### config.mk
export PLATFORM = asap7
export DESIGN_NAME = systolic_sequencer
export DESIGN_NICKNAME = d
export VERILOG_FILES = /design/src/rtl/systolic_sequencer.sv
export SDC_FILE = /design/constraint.sdc
export NUM_CORES = 1
export LEC_CHECK = 0
export BUFFER_PORTS_ARGS = -buffer_cell BUFx2_ASAP7_75t_R
export CAP_MARGIN = 0
export CORE_MARGIN = 1.5
export CORE_UTILIZATION = 65
export CORNER = TC
export CTS_CLUSTER_DIAMETER = 8
export DETAILED_ROUTE_END_ITERATION = 10
export PLACE_DENSITY = 0.86
export SYNTH_ARGS = -nofsm -noshare
export SYNTH_HDL_FRONTEND = slang
export SYNTH_SLANG_ARGS = --single-unit
### constraint.sdc
# times in ps, capacitances in fF
create_clock -name clk -period 560 [get_ports clk]
set_clock_uncertainty 10 [all_clocks]
set_input_delay 28 -clock clk [delete_from_list [all_inputs] [get_ports clk]]
set_output_delay 28 -clock clk [all_outputs]
set_load 2 [all_outputs]
### src/rtl/systolic_sequencer.sv
// Feed/drain controller for a systolic array: buffers operands, streams them
// diagonally skewed into the array, then drains one result row per cycle.
module systolic_sequencer #(
  parameter int ROW_NUMBER    = 4,
  parameter int COLUMN_NUMBER = 4,
  parameter int DATA_WIDTH    = 8,
  parameter int K_DEPTH       = 4,
  parameter int SETTLE_CYCLES = 4,
  parameter int DRAIN_LAT     = 1,
  localparam int MAX_RC = (ROW_NUMBER > COLUMN_NUMBER) ? ROW_NUMBER : COLUMN_NUMBER,
  // one spare code on lane/index so out-of-range writes can be expressed and rejected
  localparam int LANE_W = $clog2(MAX_RC + 1),
  localparam int IDX_W  = $clog2(K_DEPTH + 1),
  localparam int ROW_W  = (ROW_NUMBER > 1) ? $clog2(ROW_NUMBER) : 1
) (
  input  logic                                clk,
  input  logic                                reset,
  input  logic                                wr_en,
  input  logic                                wr_sel,
  input  logic [LANE_W-1:0]                   wr_lane,
  input  logic [IDX_W-1:0]                    wr_idx,
  input  logic [DATA_WIDTH-1:0]               wr_data,
  output logic                                wr_err,
  input  logic                                start,
  output logic                                busy,
  output logic                                done,
  output logic                                arr_reset,
  output logic                                arr_through,
  output logic [COLUMN_NUMBER*DATA_WIDTH-1:0] top_in,
  output logic [ROW_NUMBER*DATA_WIDTH-1:0]    left_in,
  input  logic [COLUMN_NUMBER*DATA_WIDTH-1:0] down_out,
  output logic                                res_valid,
  output logic [ROW_W-1:0]                    res_row,
  output logic [COLUMN_NUMBER*DATA_WIDTH-1:0] res_data,
  output logic [2:0]                          dbg_state
);

  localparam int F_LEN     = K_DEPTH + MAX_RC - 1;
  localparam int DRAIN_LEN = DRAIN_LAT + ROW_NUMBER;
  localparam int CNT_MAX   = (F_LEN > SETTLE_CYCLES) ?
                             ((F_LEN > DRAIN_LEN) ? F_LEN : DRAIN_LEN) :
                             ((SETTLE_CYCLES > DRAIN_LEN) ? SETTLE_CYCLES : DRAIN_LEN);
  localparam int CNT_W     = $clog2(CNT_MAX + 1);
  localparam int KI_W      = (K_DEPTH > 1) ? $clog2(K_DEPTH) : 1;

  typedef enum logic [2:0] {
    S_IDLE, S_CLEAR, S_FEED, S_SETTLE, S_DRAIN, S_DONE
  } state_e;

  state_e                        state_q, state_d;
  logic [CNT_W-1:0]              cnt_q, cnt_d;
  int                            cnt_i;
  logic [DATA_WIDTH-1:0]         top_buf_q  [COLUMN_NUMBER][K_DEPTH];
  logic [DATA_WIDTH-1:0]         left_buf_q [ROW_NUMBER][K_DEPTH];
  logic                          wr_err_q;
  logic                          res_valid_q;
  logic [ROW_W-1:0]              res_row_q;
  logic [COLUMN_NUMBER*DATA_WIDTH-1:0] res_data_q;
  logic                          wr_ok;
  logic                          drain_sample;

  assign cnt_i     = int'(cnt_q);
  assign dbg_state = state_q;

  always_ff @(posedge clk) begin
    if (reset) begin
      state_q <= S_IDLE;
      cnt_q   <= '0;
    end else begin
      state_q <= state_d;
      cnt_q   <= cnt_d;
    end
  end

  always_comb begin
    state_d = state_q;
    cnt_d   = cnt_q + CNT_W'(1);
    case (state_q)
      S_IDLE: begin
        cnt_d = '0;
        if (start) state_d = S_CLEAR;
      end
      S_CLEAR: begin
        cnt_d   = '0;
        state_d = S_FEED;
      end
      S_FEED: if (cnt_i == F_LEN - 1) begin
        cnt_d   = '0;
        state_d = (SETTLE_CYCLES > 0) ? S_SETTLE : S_DRAIN;
      end
      S_SETTLE: if (cnt_i == SETTLE_CYCLES - 1) begin
        cnt_d   = '0;
        state_d = S_DRAIN;
      end
      S_DRAIN: if (cnt_i == DRAIN_LEN - 1) begin
        cnt_d   = '0;
        state_d = S_DONE;
      end
      S_DONE: begin
        cnt_d   = '0;
        state_d = S_IDLE;
      end
      default: begin
        cnt_d   = '0;
        state_d = S_IDLE;
      end
    endcase
  end

  // Lane i is delayed by i cycles, giving the diagonal wavefront the array expects.
  always_comb begin
    int t_off;
    t_off       = 0;
    busy        = (state_q != S_IDLE);
    done        = (state_q == S_DONE);
    arr_reset   = (state_q == S_IDLE) || (state_q == S_CLEAR);
    arr_through = (state_q == S_DRAIN);
    top_in      = '0;
    left_in     = '0;
    for (int i = 0; i < COLUMN_NUMBER; i++) begin
      t_off = cnt_i - i;
      if (state_q == S_FEED && t_off >= 0 && t_off < K_DEPTH)
        top_in[i*DATA_WIDTH +: DATA_WIDTH] = top_buf_q[i][t_off[KI_W-1:0]];
    end
    for (int j = 0; j < ROW_NUMBER; j++) begin
      t_off = cnt_i - j;
      if (state_q == S_FEED && t_off >= 0 && t_off < K_DEPTH)
        left_in[j*DATA_WIDTH +: DATA_WIDTH] = left_buf_q[j][t_off[KI_W-1:0]];
    end
  end

  assign wr_ok = wr_en && (state_q == S_IDLE) &&
                 (int'(wr_lane) < (wr_sel ? ROW_NUMBER : COLUMN_NUMBER)) &&
                 (int'(wr_idx) < K_DEPTH);
  assign drain_sample = (state_q == S_DRAIN) && (cnt_i >= DRAIN_LAT);

  always_ff @(posedge clk) begin
    if (reset) begin
      for (int i = 0; i < COLUMN_NUMBER; i++)
        for (int k = 0; k < K_DEPTH; k++) top_buf_q[i][k] <= '0;
      for (int j = 0; j < ROW_NUMBER; j++)
        for (int k = 0; k < K_DEPTH; k++) left_buf_q[j][k] <= '0;
      wr_err_q    <= 1'b0;
      res_valid_q <= 1'b0;
      res_row_q   <= '0;
      res_data_q  <= '0;
    end else begin
      wr_err_q <= wr_en && !wr_ok;
      for (int i = 0; i < COLUMN_NUMBER; i++)
        for (int k = 0; k < K_DEPTH; k++)
          if (wr_ok && !wr_sel && int'(wr_lane) == i && int'(wr_idx) == k)
            top_buf_q[i][k] <= wr_data;
      for (int j = 0; j < ROW_NUMBER; j++)
        for (int k = 0; k < K_DEPTH; k++)
          if (wr_ok && wr_sel && int'(wr_lane) == j && int'(wr_idx) == k)
            left_buf_q[j][k] <= wr_data;
      // bottom row leaves the array first
      res_valid_q <= drain_sample;
      if (drain_sample) begin
        res_row_q  <= ROW_W'(ROW_NUMBER - 1 - (cnt_i - DRAIN_LAT));
        res_data_q <= down_out;
      end
    end
  end

  assign wr_err    = wr_err_q;
  assign res_valid = res_valid_q;
  assign res_row   = res_row_q;
  assign res_data  = res_data_q;

endmodule
### asap7_excerpts/config.mk
# From asap7/config.mk (excerpt)
# A value set with ?= is a default, which the design's own settings replace.
export DONT_USE_CELLS          = *x1p*_ASAP7* *xp*_ASAP7*
export DONT_USE_CELLS          += SDF* ICG*
export IO_PLACER_H             ?= M4
export IO_PLACER_V             ?= M5
export MIN_ROUTING_LAYER       ?= M2
export MIN_CLK_ROUTING_LAYER   ?= M4
export MAX_ROUTING_LAYER       ?= M7
### asap7_excerpts/tech.lef
# From asap7/lef/asap7_tech_1x_201209.lef (excerpt)
LAYER M1
  TYPE ROUTING ;
  DIRECTION VERTICAL ;
  PITCH 0.036 ;
  WIDTH 0.018 ;
END M1
LAYER M2
  TYPE ROUTING ;
  DIRECTION HORIZONTAL ;
  WIDTH 0.018 ;
  PITCH 0.045 0.036 ;
END M2
LAYER M3
  TYPE ROUTING ;
  DIRECTION VERTICAL ;
  PITCH 0.036 ;
  WIDTH 0.018 ;
END M3
LAYER M4
  TYPE ROUTING ;
  DIRECTION HORIZONTAL ;
  PITCH 0.048 ;
  WIDTH 0.024 ;
END M4
LAYER M5
  TYPE ROUTING ;
  DIRECTION VERTICAL ;
  PITCH 0.048 ;
  WIDTH 0.024 ;
END M5
LAYER M6
  TYPE ROUTING ;
  DIRECTION HORIZONTAL ;
  PITCH 0.064 ;
  WIDTH 0.032 ;
END M6
LAYER M7
  TYPE ROUTING ;
  DIRECTION VERTICAL ;
  PITCH 0.064 ;
  WIDTH 0.032 ;
  TYPE ROUTING ;
  DIRECTION VERTICAL ;
END M7
# From asap7/lef/asap7sc7p5t_28_R_1x_220121a.lef (excerpt)
SITE asap7sc7p5t
  CLASS CORE ;
  SIZE 0.054 BY 0.270 ;
END asap7sc7p5t
### asap7_excerpts/setRC.tcl
# From asap7/setRC.tcl (excerpt)
# kohm/um and fF/um, for estimates until the routed wires are extracted.
set_layer_rc -layer M2 -resistance 4.62311E-02 -capacitance 1.84542E-01
set_layer_rc -layer M3 -resistance 3.63251E-02 -capacitance 1.53955E-01
set_layer_rc -layer M4 -resistance 2.03083E-02 -capacitance 1.89434E-01
set_layer_rc -layer M5 -resistance 1.93005E-02 -capacitance 1.71593E-01
set_layer_rc -layer M6 -resistance 1.18619E-02 -capacitance 1.76146E-01
set_layer_rc -layer M7 -resistance 1.25311E-02 -capacitance 1.47030E-01
set_wire_rc -signal -resistance 3.23151E-02 -capacitance 1.73323E-01
set_wire_rc -clock -resistance 5.13971E-02 -capacitance 1.44549E-01
### asap7_excerpts/cells.lib
/* Parts of the Liberty data used for synthesis and timing (excerpt, values as in the source). It
   holds, for a selection of cell families, the type with the most total area after synthesis (run
   1). It also covers part of the worst setup path after synthesis (run 1). Delay tables are given
   for some arcs of that path. Where several tables fit an arc's edges, the slowest sets its delay;
   tables that set no delay on this path are left out. The other tables are samples, cut to their
   first index points. All files have the units and conditions of the first. Other cells, attributes
   and tables are omitted. */
/* asap7/lib/NLDM/asap7sc7p5t_INVBUF_RVT_TT_nldm_220122.lib.gz */
library (asap7sc7p5t_INVBUF_RVT_TT_nldm_211120) {
  delay_model : table_lookup;
  capacitive_load_unit (1,ff);
  leakage_power_unit : "1pW";
  time_unit : "1ps";
  voltage_unit : "1V";
  nom_temperature : 25;
  nom_voltage : 0.7;
  operating_conditions (PVT_0P7V_25C) {
    process : 1;
    temperature : 25;
    voltage : 0.7;
  }
  lu_table_template (delay_template_7x7_x1) {
    variable_1 : input_net_transition;
    variable_2 : total_output_net_capacitance;
  }
  cell (BUFx6f_ASAP7_75t_R) {
    area : 0.1458;
    pin (Y) {
      direction : output;
      function : "A";
      timing () {
        related_pin : "A";
        timing_sense : positive_unate;
        timing_type : combinational;
        cell_rise (delay_template_7x7_x1) {
          index_1 ("5, 10, 20, 40, 80, 160, 320");
          index_2 ("2.88, 5.76, 11.52, 23.04, 46.08, 92.16, 184.32");
          values ( \
            "14.6889, 17.1104, 21.3629, 29.3102, 44.8283, 75.684, 137.297", \
            "16.4199, 18.8364, 23.095, 31.0416, 46.5694, 77.4367, 139.047", \
            "19.7255, 22.1322, 26.3731, 34.3126, 49.7557, 80.5637, 142.182", \
            "24.7103, 27.1907, 31.4782, 39.4574, 54.9336, 85.8037, 147.427", \
            "31.5073, 34.1041, 38.4662, 46.4557, 61.9693, 92.7839, 154.335", \
            "40.4254, 43.3018, 47.886, 55.9021, 71.342, 102.21, 164.215", \
            "51.7087, 55.0676, 60.1395, 68.4044, 83.7605, 114.497, 176.085" \
          );
        }
      }
    }
    pin (A) {
      direction : input;
      capacitance : 1.20287;
    }
  }
}
/* asap7/lib/NLDM/asap7sc7p5t_OA_RVT_TT_nldm_211120.lib.gz */
library (asap7sc7p5t_OA_RVT_TT_nldm_211120) {
  lu_table_template (delay_template_7x7_x1) {
    variable_1 : input_net_transition;
    variable_2 : total_output_net_capacitance;
  }
  cell (OA211x2_ASAP7_75t_R) {
    area : 0.11664;
    leakage_power () {
      value : 158.446;
    }
    pin (Y) {
      direction : output;
      function : "(A1 * B * C) + (A2 * B * C)";
    }
    pin (A1) {
      direction : input;
      capacitance : 0.488092;
    }
    pin (A2) {
      direction : input;
      capacitance : 0.516908;
    }
    pin (B) {
      direction : input;
      capacitance : 0.393812;
    }
    pin (C) {
      direction : input;
      capacitance : 0.404454;
    }
  }
  cell (OAI21x1_ASAP7_75t_R) {
    area : 0.11664;
    pin (Y) {
      direction : output;
      function : "(!A1 * !A2) + (!B)";
      timing () {
        related_pin : "B";
        timing_sense : negative_unate;
        timing_type : combinational;
        when : "(!A1 * A2)";
        cell_rise (delay_template_7x7_x1) {
          index_1 ("5, 10, 20, 40, 80, 160, 320");
          index_2 ("0.72, 1.44, 2.88, 5.76, 11.52, 23.04, 46.08");
          values ( \
            "5.88369, 7.38164, 10.3578, 16.1743, 27.6714, 50.6539, 96.2304", \
            "7.60253, 9.22537, 12.1412, 17.976, 29.5605, 52.441, 97.9558", \
            "10.0604, 12.2765, 15.8883, 21.7398, 33.3176, 56.1454, 101.611", \
            "13.3827, 16.5399, 21.5145, 29.0774, 40.9278, 63.4128, 109.339", \
            "17.9001, 22.2885, 29.1687, 39.7426, 55.1024, 79.0053, 123.973", \
            "23.9921, 30.0369, 39.4875, 54.3169, 75.889, 107.361, 154.853", \
            "32.6278, 40.5544, 53.4187, 73.6242, 103.975, 147.918, 211.22" \
          );
        }
      }
    }
    pin (A1) {
      direction : input;
      capacitance : 1.1124;
    }
    pin (A2) {
      direction : input;
      capacitance : 0.952497;
    }
    pin (B) {
      direction : input;
      capacitance : 1.25069;
    }
  }
}
/* asap7/lib/NLDM/asap7sc7p5t_SEQ_RVT_TT_nldm_220123.lib */
library (asap7sc7p5t_SEQ_RVT_TT_nldm_220123) {
  power_lut_template (passive_power_template_7x1) {
    variable_1 : input_transition_time;
  }
  cell (DFFHQNx1_ASAP7_75t_R) {
    area : 0.2916;
    leakage_power () {
      value : 229.737;
    }
    pin (QN) {
      direction : output;
      function : "IQN";
    }
    pin (CLK) {
      direction : input;
      capacitance : 0.474736;
      internal_power () {
        when : "(!D * !QN)";
        fall_power (passive_power_template_7x1) {
          index_1 ("5, 10, 20");
          values ( \
            "0.573837, 0.570405, 0.564506" \
          );
        }
      }
    }
    pin (D) {
      direction : input;
      capacitance : 0.558822;
    }
    ff (IQN,IQNN) {
      clocked_on : "CLK";
      next_state : "!D";
    }
  }
}
/* asap7/lib/NLDM/asap7sc7p5t_SIMPLE_RVT_TT_nldm_211120.lib.gz */
library (asap7sc7p5t_SIMPLE_RVT_TT_nldm_211120) {
  lu_table_template (delay_template_7x7_x1) {
    variable_1 : input_net_transition;
    variable_2 : total_output_net_capacitance;
  }
  cell (AND2x4_ASAP7_75t_R) {
    area : 0.1458;
    pin (Y) {
      direction : output;
      function : "(A * B)";
      timing () {
        related_pin : "B";
        timing_sense : positive_unate;
        timing_type : combinational;
        cell_rise (delay_template_7x7_x1) {
          index_1 ("5, 10, 20, 40, 80, 160, 320");
          index_2 ("2.88, 5.76, 11.52, 23.04, 46.08, 92.16, 184.32");
          values ( \
            "18.6756, 22.2682, 28.5449, 40.2857, 63.2685, 109.031, 200.424", \
            "20.1789, 23.7591, 30.0405, 41.7883, 64.7817, 110.548, 201.936", \
            "23.3771, 26.9482, 33.2286, 44.9868, 67.9941, 113.772, 205.17", \
            "28.2726, 31.9331, 38.3142, 50.109, 73.11, 118.879, 210.289", \
            "34.775, 38.4717, 44.768, 56.6828, 79.77, 125.643, 216.998", \
            "43.2358, 47.1337, 53.5716, 65.3114, 88.4222, 134.665, 225.958", \
            "53.4335, 57.8262, 64.5998, 76.3532, 99.2799, 145.099, 236.736" \
          );
        }
      }
    }
    pin (A) {
      direction : input;
      capacitance : 1.02282;
    }
    pin (B) {
      direction : input;
      capacitance : 0.986417;
    }
  }
  cell (NAND2x1_ASAP7_75t_R) {
    area : 0.08748;
    leakage_power () {
      value : 91.2355;
    }
    pin (Y) {
      direction : output;
      function : "(!A) + (!B)";
    }
    pin (A) {
      direction : input;
      capacitance : 0.990183;
    }
    pin (B) {
      direction : input;
      capacitance : 0.990331;
    }
  }
}
**Word-level counts from Yosys, hierarchy flattened**

Memories as Yosys holds them, arrays and structs flattened.
Index checks and enable logic that the tools add are counted.

- Add/subtract/negate cells: 5
- $lt $le $gt $ge: 15
- Equality and inequality tests: 18
- Multiplexer cells: 171
- Bitwise gates (word level): 36
- Reduce and logical (&&, ||, !) cells: 63

Operator list:

| operator | count |
|---|---|
| $mux W8 | 56 |
| $bmux W8 S2 | 8 |
| $mux W1 | 98 |
| $logic_and A1 B1 Y1 | 55 |
| $or A1 B1 Y1 | 32 |
| $eq A3 B3 Y1 const B | 8 |
| $mux W3 | 7 |
| $eq A3 B2 Y1 const B | 5 |
| $pmux W3 S5 | 1 |
| $ge A3 B3 Y1 const B | 4 |
| $ge A4 B1 Y1 const B | 3 |
| $lt A4 B4 Y1 const B | 3 |
| $not A2 Y3 | 4 |
| $logic_not A3 Y1 | 3 |
| $lt A3 B3 Y1 const B | 3 |
| $pmux W3 S3 | 1 |
| $sub A3 B2 Y4 const B | 2 |
| $ge A3 B1 Y1 const B | 2 |
| $ne A2 B2 Y1 const B | 3 |
| $reduce_and A4 Y1 | 1 |
| $sub A3 B1 Y4 const B | 1 |
| $add A3 B1 Y3 const B | 1 |
| $eq A3 B1 Y1 const B | 1 |
| $reduce_bool A3 Y1 | 1 |
| other kinds (4) | 5 |

- Register bits after elaboration: 42
- Bits in writable memories: 256
- Input port bits: 51
- Logic and storage cells: 316
- Memories: 2

Memories:

| name | depth | width | read ports | clocked after memory_dff | write ports | line | RTL |
|---|---|---|---|---|---|---|---|
| left_buf_q | 4 | 32 | 4 | 0 | 4 | 54 | `logic [DATA_WIDTH-1:0] left_buf_q [ROW_NUMBER][K_DEPTH];` |
| top_buf_q | 4 | 32 | 4 | 0 | 4 | 53 | `logic [DATA_WIDTH-1:0] top_buf_q [COLUMN_NUMBER][K_DEPTH];` |

**Longest topological paths before layout**

Gate-level depths: netlist (run 1).

- Word-level depth: 11
- Gate-level depth with buffers: 9
- Depth with buffers taken out: 5

**Worst setup path before layout (run 1)**

OpenSTA, ideal clock, no wires.

- Path type: register to register
- Start point: reg state_q[0], in the netlist dbg_state[0]
- End point: mem top_buf_q[3][5] (netlist bit)
- Setup time: 18.3 ps
- Arrival time: 262.6 ps
- Required time: 531.7 ps
- Slack: 269.1 ps
- Cell stages (with the launch flop): 10
- Clock period less this slack: 290.9 ps
- Cell sequence: DFFHQNx1 > BUFx6f > AND2x4 > NAND3x1 > BUFx3 > OR3x1 > BUFx3 > BUFx2 > OAI21x1 > OA21x2

RTL lines:

| element | line | RTL |
|---|---|---|
| start: declaration | 50 | `state_e state_q, state_d;` |
| start signal: assignment | 70 | `state_q <= state_d;` |
| end: declaration | 53 |  |

**Worst setup path after layout (run 1)**

- Start point: reg cnt_q[0]
- End point: out top_in[17]

- Longest elaborated chain between the ends: 6
- Elaborated cells between the ends (all ways): 10
- Classes of those cells: add/sub: 1; order compare: 2; mux: 4; bitwise: 1; reduce/logical: 2

RTL lines:

| element | line | RTL |
|---|---|---|
| start: declaration | 51 | `logic [CNT_W-1:0] cnt_q, cnt_d;` |
| start signal: assignment | 71 | `cnt_q <= cnt_d;` |
| $sub A3 B2 Y4 (*) | 121 | `t_off = cnt_i - i;` |
| branches (longest 4 deep; another with $ge A4 B1 Y1) | -- |  |
| $mux W8 (*) | 122 | `if (state_q == S_FEED && t_off >= 0 && t_off < K_DEPTH)` |
| end: declaration | 29 | `output logic [COLUMN_NUMBER*DATA_WIDTH-1:0] top_in,` |

Every way passes the cells marked *. The select of a mux whose other input is x is not followed.

**Use of the excerpt's cells after synthesis (run 1)**

Instances and area:

| cell type | count | area of all instances (um^2) |
|---|---|---|
| DFFHQNx1 | 298 | 86.897 |
| OA211x2 | 165 | 19.246 |
| NAND2x1 | 166 | 14.522 |
| OAI21x1 | 81 | 9.448 |
| BUFx6f | 9 | 1.312 |
| AND2x4 | 3 | 0.437 |
| types not in the excerpt (29) | 936 | 82.027 |
| all cells | 1658 | 213.889 |

**Cell delays on the worst setup path before layout (run 1)**

OpenSTA, ideal clock, no wires.

- Path type: register to register
- Clock arrival at the launching flip-flop: 0.0 ps

Arcs:

| cell type | timing arc | edges | input slew (ps) | load capacitance (fF) | cell delay (ps) |
|---|---|---|---|---|---|
| DFFHQNx1 | CLK to QN | rise to rise | 0.0 | 1.20 | 48.4 |
| BUFx6f | A to Y | rise to rise | 22.5 | 7.41 | 24.0 |
| AND2x4 | B to Y | rise to rise | 15.4 | 4.62 | 24.1 |
| NAND3x1 | A to Y | rise to fall | 15.4 | 1.73 | 12.9 |
| BUFx3 | A to Y | fall to fall | 17.5 | 5.77 | 27.1 |
| OR3x1 | B to Y | fall to fall | 17.6 | 0.63 | 29.9 |
| BUFx3 | A to Y | fall to fall | 11.4 | 8.04 | 27.5 |
| BUFx2 | A to Y | fall to fall | 22.4 | 7.18 | 35.2 |
| OAI21x1 | B to Y | fall to rise | 28.4 | 0.57 | 10.9 |
| OA21x2 | B to Y | rise to rise | 18.2 | 0.56 | 22.6 |

- Arrival time: 262.6 ps
- Required time: 531.7 ps
- Slack: 269.1 ps

==> results of run 1 <==
what timing repair did:
| item | in CTS | in global routing |
|---|---|---|
| hold buffers | 123 | 1 |
| hold endpoints to repair | 162 | 1 |
| resized for setup | 0 | 0 |
routing by layer:
metal,vias to the layer above,GRT usage (%),part of all wire [%]
M5,2,2.13,2.3
M7,-,0,0
M6,0,0,0.021
M3,1014,25.7,50
M4,139,3.36,12
M2,8293,28.3,36
M1,5929,-,-
where the power goes:
group / leakage (nW) / switching, mW / internal (mW)
logic: 166 / 0.103 / 0.0608
clock network: 11.6 / 0.220 / 0.290
registers: 65.3 / 0.0154 / 0.642
how the worst max path moves through the flow:
stage / start / slack (ps) / depth (start not counted) / endpoint
5_1_grt: cnt_q[0]$_SDFF_PP0_ / 32 / 5 / top_in[22]
2_1_floorplan: dbg_state[0]$_SDFFE_PP0P_ / 269 / 9 / top_buf_q[3][5]$_SDFFCE_PN0P_
3_5_place_dp: cnt_q[1]$_SDFF_PP0_ / 167 / 5 / left_in[13]
4_1_cts: cnt_q[1]$_SDFF_PP0_ / 66 / 5 / left_in[13]
6_report: cnt_q[0]$_SDFF_PP0_ / 56 / 5 / top_in[17]
3_3_place_gp: cnt_q[1]$_SDFF_PP0_ / 171 / 5 / left_in[14]
cell families after synthesis:
group,synth area share [%]
simple gates,18.9
xor+xnor,0.300
buf+inv,9.76
compound gates,30.4
flops,40.6
area by class of cell:
| class | count | share of cell area [%] |
|---|---|---|
| clock buffer | 61 | 3.77 |
| inverter | 180 | 3.35 |
| multi-input combinational | 1025 | 45.1 |
| sequential | 298 | 37.0 |
| tap | 132 | 1.64 |
| timing repair buffer | 290 | 9.16 |
layout by cell type, fill, tap and decap left out, types with 21 or more instances in the layout:
master and instances:
NOR2x1 136, DFFHQNx1 296, NOR3x1 41, OA21x2 156, OA211x2 165, OAI21x1 81
BUFx8 32, INVx1 179, NAND2x1 166, BUFx2 289, AO21x1 163, AND3x1 21
metrics by stage:
| step | instances | instance area, µm² | setup WS, ps |
|---|---|---|---|
| 6_report | 1986 | 235 | 56.1 |
| 5_1_grt | 1986 | 235 | 32.4 |
| 4_1_cts | 1985 | 235 | 66.4 |
| 3_5_place_dp | 1801 | 217 | 167 |
| 3_3_place_gp | 1801 | 217 | 171 |
| 2_1_floorplan | 1658 | 214 | 269 |
tightest hold or removal path, cell delays in order:
cell and delay, ps:
BUFx2 15, BUFx2 41, AO21x1 33
state kept, by name, indices dropped and copies added, names as in the netlist:
name,cells
wr_err,1
res_data,32
top_buf_q,128
left_buf_q,128
dbg_state,3
res_valid,1
cnt_q,3
res_row,2
==> results.py, run 1 <==
metrics = {
    "setup_path": {
        "crit_fanout": 40,
        "worstPathRequired_ps": 522,
        "timing.reg2reg.worst_path_depth": 6,
        "arrival_ps": 466,
        "start_kind": "flop",
        "max_stage_delay_ps": 118,
        "path_buf_inv": 3,
        "r2r_end": "res_data[8]$_SDFFE_PP0P_",
        "slowest_stage": "DFFHQNx2",
        "rr_startpoint": "cnt_q[0]$_SDFF_PP0_",
        "crit_chain": "INVx2, BUFx3, OA211x2, OA21x2, BUFx2",
        "crit_family": "buffers and inverters",
        "worstSetupPathType": "flop to output pin",
        "worstSetupEndpointType": "output pin",
        "r2r_slack_ps": 162,
    },
    "timing": {
        "finalSetupTns_ps": 0,
        "clock.fmax_mhz": 1980,
        "finalHoldViolCount": 0,
        "slew_headroom_pct": 11.6,
        "slew_violations": 0,
        "worstMarginPinSlew_ps": 283,
        "period_needed_ps": 504,
        "setup_viol": 0,
        "holdWs_ps": 4.02,
        "finalCritPeriodShare_pct": 90.0,
        "grt_setup_unrepaired": "no",
    },
    "global_routing": {
        "grt_overflow_total": 0,
        "grt_pass1_vias": 13900,
        "grt_pass1_wl_mm": 7.28,
        "grt_max_degree": 84,
        "grt_usage_pct": 12.3,
    },
    "yosys": {
        "synth_fp_nets": 1709,
        "syn_area_um2": 214,
        "synth.most_common_cell": "DFFHQNx1",
        "synth_seq_cells": 298,
        "netlist-cell-type-count": 35,
        "async_reset_ff_share_pct": 0,
        "synth_top_cell_area_share_pct": 40.6,
        "synth_area_leaders": "DFFHQNx1 41%, OA211x2 9.0%, OA21x2 7.4%",
        "synth_top_area_cell": "DFFHQNx1",
        "synth_seq_area_share_pct": 40.6,
        "synthCells": 1658,
        "synthFlopType": "DFFHQNx1",
        "yosys-top-cells-count": "298 x DFFHQNx1, 180 x INVx1, 166 x NAND2x1",
        "syn_area_per_cell_um2": 0.129,
        "yosysWarnings": 1,
    },
    "cells_and_area": {
        "nets": 1882,
        "multi_input_area_um2": 106,
        "register_area_um2": 86.9,
        "fillers": 1497,
        "final_layout_size_suffix_gt1_share_pct": 39.3,
        "area_delta_synth_final_pct": 9.97,
        "final_util_pct": 73.0,
        "antenna_cells": 0,
    },
    "floorplanning": {
        "die_y_um": 21.1,
        "ios": 158,
        "core_um2": 322,
        "die_w_um": 21.1,
        "start_util_pct": 66.4,
        "die_area_um2": 447,
        "fp-row-count": 66,
    },
    "cts": {
        "cts_buffers": 36,
        "clock_path_buffers": 3,
        "cts.clk_slew.worst_paths_ps": 16,
        "h-tree-depth": 2,
        "cts_root_buf": "BUFx4",
        "clock_latency_ps": 94,
        "cts_tree": "built",
        "clock_sinks": 298,
        "postCtsSetupBuffers": 0,
    },
    "route": {
        "first_pass_iters": 4,
        "dr_wl_m4_um": 564,
        "wl_per_cell_um": 2.37,
        "wl_m2_mm": 1.70,
        "drt_iter0_markers": 426,
        "drc": 0,
        "avgViaCountPerCell": 7.74,
        "dr_wl_m3_mm": 2.34,
        "ant_nets": 0,
        "vias": 15400,
        "drt-total-wl_mm": 4.70,
    },
    "run": {
        "drv_cap": 0,
    },
    "hold_path": {
        "hold_class": "input port to flop",
        "whs_endpoint": "left_buf_q[2][3]$_SDFFCE_PN0P_",
        "hold_depth": 3,
        "worstHoldStart": "wr_data[3]",
    },
    "status": {
        "run_status": "completed",
    },
    "placed_design": {
        "port_buffers": 157,
        "place_hpwl_mm": 2.97,
        "place.gp.congestion": 0.561,
    },
    "pwr": {
        "p_total_mw": 1.33,
        "irDropWorstVdd_uv": 1760,
        "powerDensity_nw_per_um2": 5660,
        "p_leak_nw": 243,
    },
}
Power figures use the tool's default switching activity.
==> run 2: changes to the inputs <==
--- a/config.mk
+++ b/config.mk
@@ -7,7 +7,8 @@
 export LEC_CHECK = 0
 export BUFFER_PORTS_ARGS = -buffer_cell BUFx2_ASAP7_75t_R
 export CAP_MARGIN = 0
-export CORE_MARGIN = 1.5
+export CORE_ASPECT_RATIO = 0.9
+export CORE_MARGIN = 2
 export CORE_UTILIZATION = 65
 export CORNER = TC
 export CTS_CLUSTER_DIAMETER = 8
==> results.py, run 2 (synthesis gave the netlist of run 1 again) <==
metrics = {
    "cells_and_area": {
        "nets": 1890,
        "antenna_cells": 0,
        "area_delta_synth_final_pct": 10.2,
        "fillers": 1545,
        "final_cell_mix": "304 x BUFx2, 296 x DFFHQNx1, 179 x INVx1, 166 x NAND2x1, 165 x OA211x2",
        "final_common_cell": "BUFx2",
        "final_layout_size_suffix_gt1_share_pct": 39.6,
    },
    "timing": {
        "clock.fmax_mhz": 1970,
        "finalSetupTns_ps": 0,
        "setup_viol": 0,
        "slew_violations": 0,
        "period_needed_ps": 507,
        "slew_headroom_pct": 16.1,
        "worstMarginPinSlew_ps": 268,
        "worst_slack_ps": 53.4,
        "grt_setup_unrepaired": "no",
        "finalHoldViolCount": 0,
        "finalCritPeriodShare_pct": 90.5,
    },
    "floorplanning": {
        "die_w_um": 23.1,
        "start_util_pct": 66.0,
        "core_um2": 324,
        "fp-row-count": 63,
        "die_area_um2": 490,
        "ios": 158,
        "die_y_um": 21.2,
    },
    "cts": {
        "clock_latency_ps": 98,
        "clock_sinks": 298,
        "cts.clk_slew.worst_paths_ps": 17,
        "h-tree-depth": 2,
        "cts_buffers": 36,
        "clock_path_buffers": 3,
        "cts_root_buf": "BUFx4",
        "cts_tree": "built",
    },
    "global_routing": {
        "grt_overflow_total": 0,
        "m4_usage_pct": 3.99,
        "grt_max_degree": 123,
        "top_usage_layer": "M2",
        "grt_usage_pct": 11.5,
        "m2_usage_pct": 27.1,
        "grt_pass1_wl_mm": 7.46,
        "m3_usage_pct": 23.1,
        "grt_pass1_vias": 13900,
    },
    "setup_path": {
        "worstSetupPathType": "flop to output pin",
        "worstPathRequired_ps": 522,
        "max_stage_delay_ps": 128,
        "timing.reg2reg.worst_path_depth": 7,
        "crit_fanout": 122,
        "worstSetupEndpointType": "output pin",
        "slowest_stage": "DFFHQNx3",
        "start_kind": "flop",
        "arrival_ps": 469,
        "crit_chain": "BUFx10, OA211x2, OA21x2, BUFx2",
    },
    "pwr": {
        "p_leak_nw": 244,
        "powerDensity_nw_per_um2": 5670,
        "irDropWorstVdd_uv": 2510,
        "p_total_mw": 1.34,
    },
    "route": {
        "drt_iter0_markers": 352,
        "avgViaCountPerCell": 7.84,
        "ant_nets": 0,
        "drt-total-wl_mm": 4.88,
        "wl_per_cell_um": 2.45,
        "vias": 15600,
        "drc": 0,
        "first_pass_iters": 4,
    },
    "hold_path": {
        "hold_class": "input port to flop",
        "hold_depth": 5,
    },
    "run": {
        "drv_cap": 0,
    },
    "placed_design": {
        "port_buffers": 157,
        "place.gp.congestion": 0.558,
        "place_hpwl_mm": 3.01,
        "pre_cts_slack_ps": 185,
    },
    "status": {
        "run_status": "completed",
    },
}
run 2: final timing paths:
check | end | slack [ps] | startpoint
setup / recovery | left_in[1] | 53 | cnt_q[1]$_SDFF_PP0_
hold / removal | res_data[9]$_SDFFE_PP0P_ | 4 | down_out[9]
setup reg to reg | res_data[8]$_SDFFE_PP0P_ | 160 | dbg_state[0]$_SDFFE_PP0P_
hold reg to reg | res_row[1]$_SDFFE_PP0P_ | 54 | res_row[1]$_SDFFE_PP0P_
run 2: final cells by class:
class,instances,area [µm²],share of cell area [%]
multi-input combinational,1025,106,45.0
clock buffer,61,8.73,3.71
tap,126,3.67,1.56
timing repair buffer,298,22.3,9.45
sequential,298,86.9,36.9
inverter,180,7.89,3.35
clock inverter,1,0.0729,0.0309
run 2: timing repair:
item,CTS,global route
endpoints found under the hold margin,167,1
hold buffers,133,1
setup buffers,0,0
gates resized for setup,0,0
run 2: critical path, delay by kind of cell (launching register included):
family	cells	cell delay [ps]
compound gates	2	92
buf+inv	2	96
flops	1	128
run 2: layer usage:
layer | wire length (µm) | vias up
M6 | 1 | 0
M3 | 2360 | 1148
M7 | 0 | -
M1 | - | 5946
M2 | 1680 | 8340
M5 | 101 | 2
M4 | 742 | 154
run 2: report_power, final:
group,total [mW],internal (mW),leakage (nW),switching (mW)
Clock,0.513,0.286,11.5,0.227
Sequential,0.657,0.642,65.3,0.0150
Combinational,0.167,0.0616,167,0.105
run 2: stage by stage:
step	utilization, %	instance area (µm²)	std cells	hold WS (ps)
3_5_place_dp	67.0	217	1793	42.2
6_report	72.7	236	1989	4.49
2_1_floorplan	-	214	1658	19.9
3_3_place_gp	67.0	217	1793	42.1
4_1_cts	72.7	236	1988	2.05
5_1_grt	72.7	236	1989	0.150
==> run 3: changes to the inputs <==
--- a/config.mk
+++ b/config.mk
@@ -9,11 +9,12 @@
 export CAP_MARGIN = 0
 export CORE_ASPECT_RATIO = 0.9
 export CORE_MARGIN = 2
-export CORE_UTILIZATION = 65
+export CORE_UTILIZATION = 66
 export CORNER = TC
+export CTS_BUF_LIST = BUFx8_ASAP7_75t_R
 export CTS_CLUSTER_DIAMETER = 8
 export DETAILED_ROUTE_END_ITERATION = 10
-export PLACE_DENSITY = 0.86
+export PLACE_DENSITY = 0.87
 export SYNTH_ARGS = -nofsm -noshare
 export SYNTH_HDL_FRONTEND = slang
 export SYNTH_SLANG_ARGS = --single-unit
==> results.py, run 3 (synthesis gave the netlist of run 1 again) <==
metrics = {
    "status": {
        "run_status": "completed",
    },
    "cells_and_area": {
        "multi_input_area_um2": 106,
        "area_delta_synth_final_pct": 8.42,
        "design_area_um2": 232,
        "fin_cells": 1933,
        "antenna_cells": 0,
        "final_layout_size_suffix_gt1_share_pct": 37.1,
        "register_area_um2": 86.9,
        "fillers": 1485,
        "nets": 1833,
        "final_cell_mix": "296 x DFFHQNx1, 232 x BUFx2, 191 x INVx1, 166 x NAND2x1, 165 x OA211x2",
        "final_common_cell": "DFFHQNx1",
    },
    "global_routing": {
        "grt_pass1_wl_mm": 7.41,
        "grt_overflow_total": 0,
        "grt_usage_pct": 11.7,
        "grt_max_degree": 100,
        "grt_pass1_vias": 13700,
    },
    "setup_path": {
        "crit_fanout": 99,
        "worstSetupPathType": "flop to output pin",
        "worstSetupEndpointType": "output pin",
        "arrival_ps": 474,
        "timing.reg2reg.worst_path_depth": 5,
        "worstPathRequired_ps": 522,
        "start_kind": "flop",
        "r2r_slack_ps": 172,
        "crit_path_end": "left_in[31]",
        "r2r_end": "left_buf_q[2][6]$_SDFFCE_PN0P_",
        "cp-startpoint": "cnt_q[1]$_SDFF_PP0_",
        "rr_startpoint": "dbg_state[0]$_SDFFE_PP0P_",
    },
    "cts": {
        "postCtsSetupBuffers": 0,
        "cts_buffers": 36,
        "clock_path_buffers": 3,
        "clock_sinks": 298,
        "cts.clk_slew.worst_paths_ps": 16,
        "h-tree-depth": 2,
        "clock_latency_ps": 81,
        "cts_root_buf": "BUFx8",
        "cts_tree": "built",
    },
    "floorplanning": {
        "ios": 158,
        "die_y_um": 21.1,
        "start_util_pct": 67.6,
        "fp-row-count": 62,
        "core_um2": 316,
        "die_w_um": 23.0,
        "die_area_um2": 484,
    },
    "placed_design": {
        "dp.cells": 1792,
        "place.gp.congestion": 0.582,
        "place_hpwl_mm": 3.16,
        "port_buffers": 157,
        "dpl_cell_area_um2": 217,
    },
    "pwr": {
        "powerDensity_nw_per_um2": 5780,
        "power.internal_mw": 0.995,
        "p_sw_mw": 0.344,
        "irDropWorstVdd_uv": 2230,
        "swShare_pct": 25.7,
        "p_comb_share_pct": 12.2,
        "p_total_mw": 1.34,
        "p_leak_nw": 238,
        "clkPwrFrac_pct": 38.8,
        "power_frac_seq_pct": 49.0,
    },
    "timing": {
        "worstMarginPinSlew_ps": 276,
        "finalHoldViolCount": 0,
        "slew_headroom_pct": 13.8,
        "period_needed_ps": 512,
        "holdWs_ps": 2.75,
        "clock.fmax_mhz": 1950,
        "slew_violations": 0,
        "grt_setup_unrepaired": "no",
        "setup_viol": 0,
        "finalCritPeriodShare_pct": 91.4,
        "finalSetupTns_ps": 0,
    },
    "route": {
        "ant_nets": 0,
        "drt-total-wl_mm": 4.85,
        "first_pass_iters": 4,
        "avgViaCountPerCell": 7.95,
        "dr_wl_m4_um": 698,
        "wl_per_cell_um": 2.51,
        "dr_wl_m3_mm": 2.33,
        "vias": 15400,
        "dr.max_layer_used": "M5",
        "wl_m2_mm": 1.70,
        "drt_iter0_markers": 493,
        "drc": 0,
    },
    "run": {
        "drv_cap": 0,
    },
    "hold_path": {
        "hold_class": "input port to flop",
    },
}
[run 3: worst max-delay path, stage by stage (launching register included)]
cell and delay (ps):
DFFHQNx3 122, BUFx10 66, NAND2x1 48, OA211x2 34, OA21x2 23, BUFx2 21
[run 3: through the flow]
stage / setup slack, ps / util, %
final: 48.3 / 73.3
after global routing: 54.2 / 73.3
after CTS: 78.8 / 73.3
after detailed placement: 169 / 68.6
after global placement: 176 / 68.6
after floorplan: 269 / -
[run 3: area by class of cell]
cell class	count	share of cell area [%]
Timing Repair Buffer	241	7.80
Clock inverter	17	0.365
Inverter	180	3.40
Sequential cell	298	37.5
Tap cell	124	1.56
Clock buffer	48	3.62
Multi-Input combinational cell	1025	45.8
[run 3: worst min-delay path by stage]
stage                       startpoint                   endpoint  slack (ps)  cells after the start
after floorplan                  wr_en          wr_err$_SDFF_PP0_          20                      1
after global placement           wr_en          wr_err$_SDFF_PP0_          41                      2
after detailed placement         wr_en          wr_err$_SDFF_PP0_          41                      2
after CTS                 down_out[15]  res_data[15]$_SDFFE_PP0P_         0.6                      4
after global routing      down_out[15]  res_data[15]$_SDFFE_PP0P_         0.3                      4
final                     down_out[15]  res_data[15]$_SDFFE_PP0P_           3                      4
[run 3: repair_timing]
item	4_1_cts	5_1_grt
hold buffers	76	0
resized for setup	0	0
hold endpoints to repair	158	0
[run 3: layer usage]
layer  up-vias  GRT usage (%)
M1        5836              -
M2        8192           27.6
M3        1184           23.6
M4         151           3.36
M5           0           1.99
M6           0              0
M7           -              0
[run 3: power groups by stage]
stage                     clock network, mW  registers [mW]  logic (mW)
final                                 0.520           0.656       0.163
after global routing                  0.540           0.656       0.169
after CTS                             0.519           0.657       0.160
after detailed placement                  0           0.676       0.150
after global placement                    0           0.676       0.148
after floorplan                           0           0.665       0.144
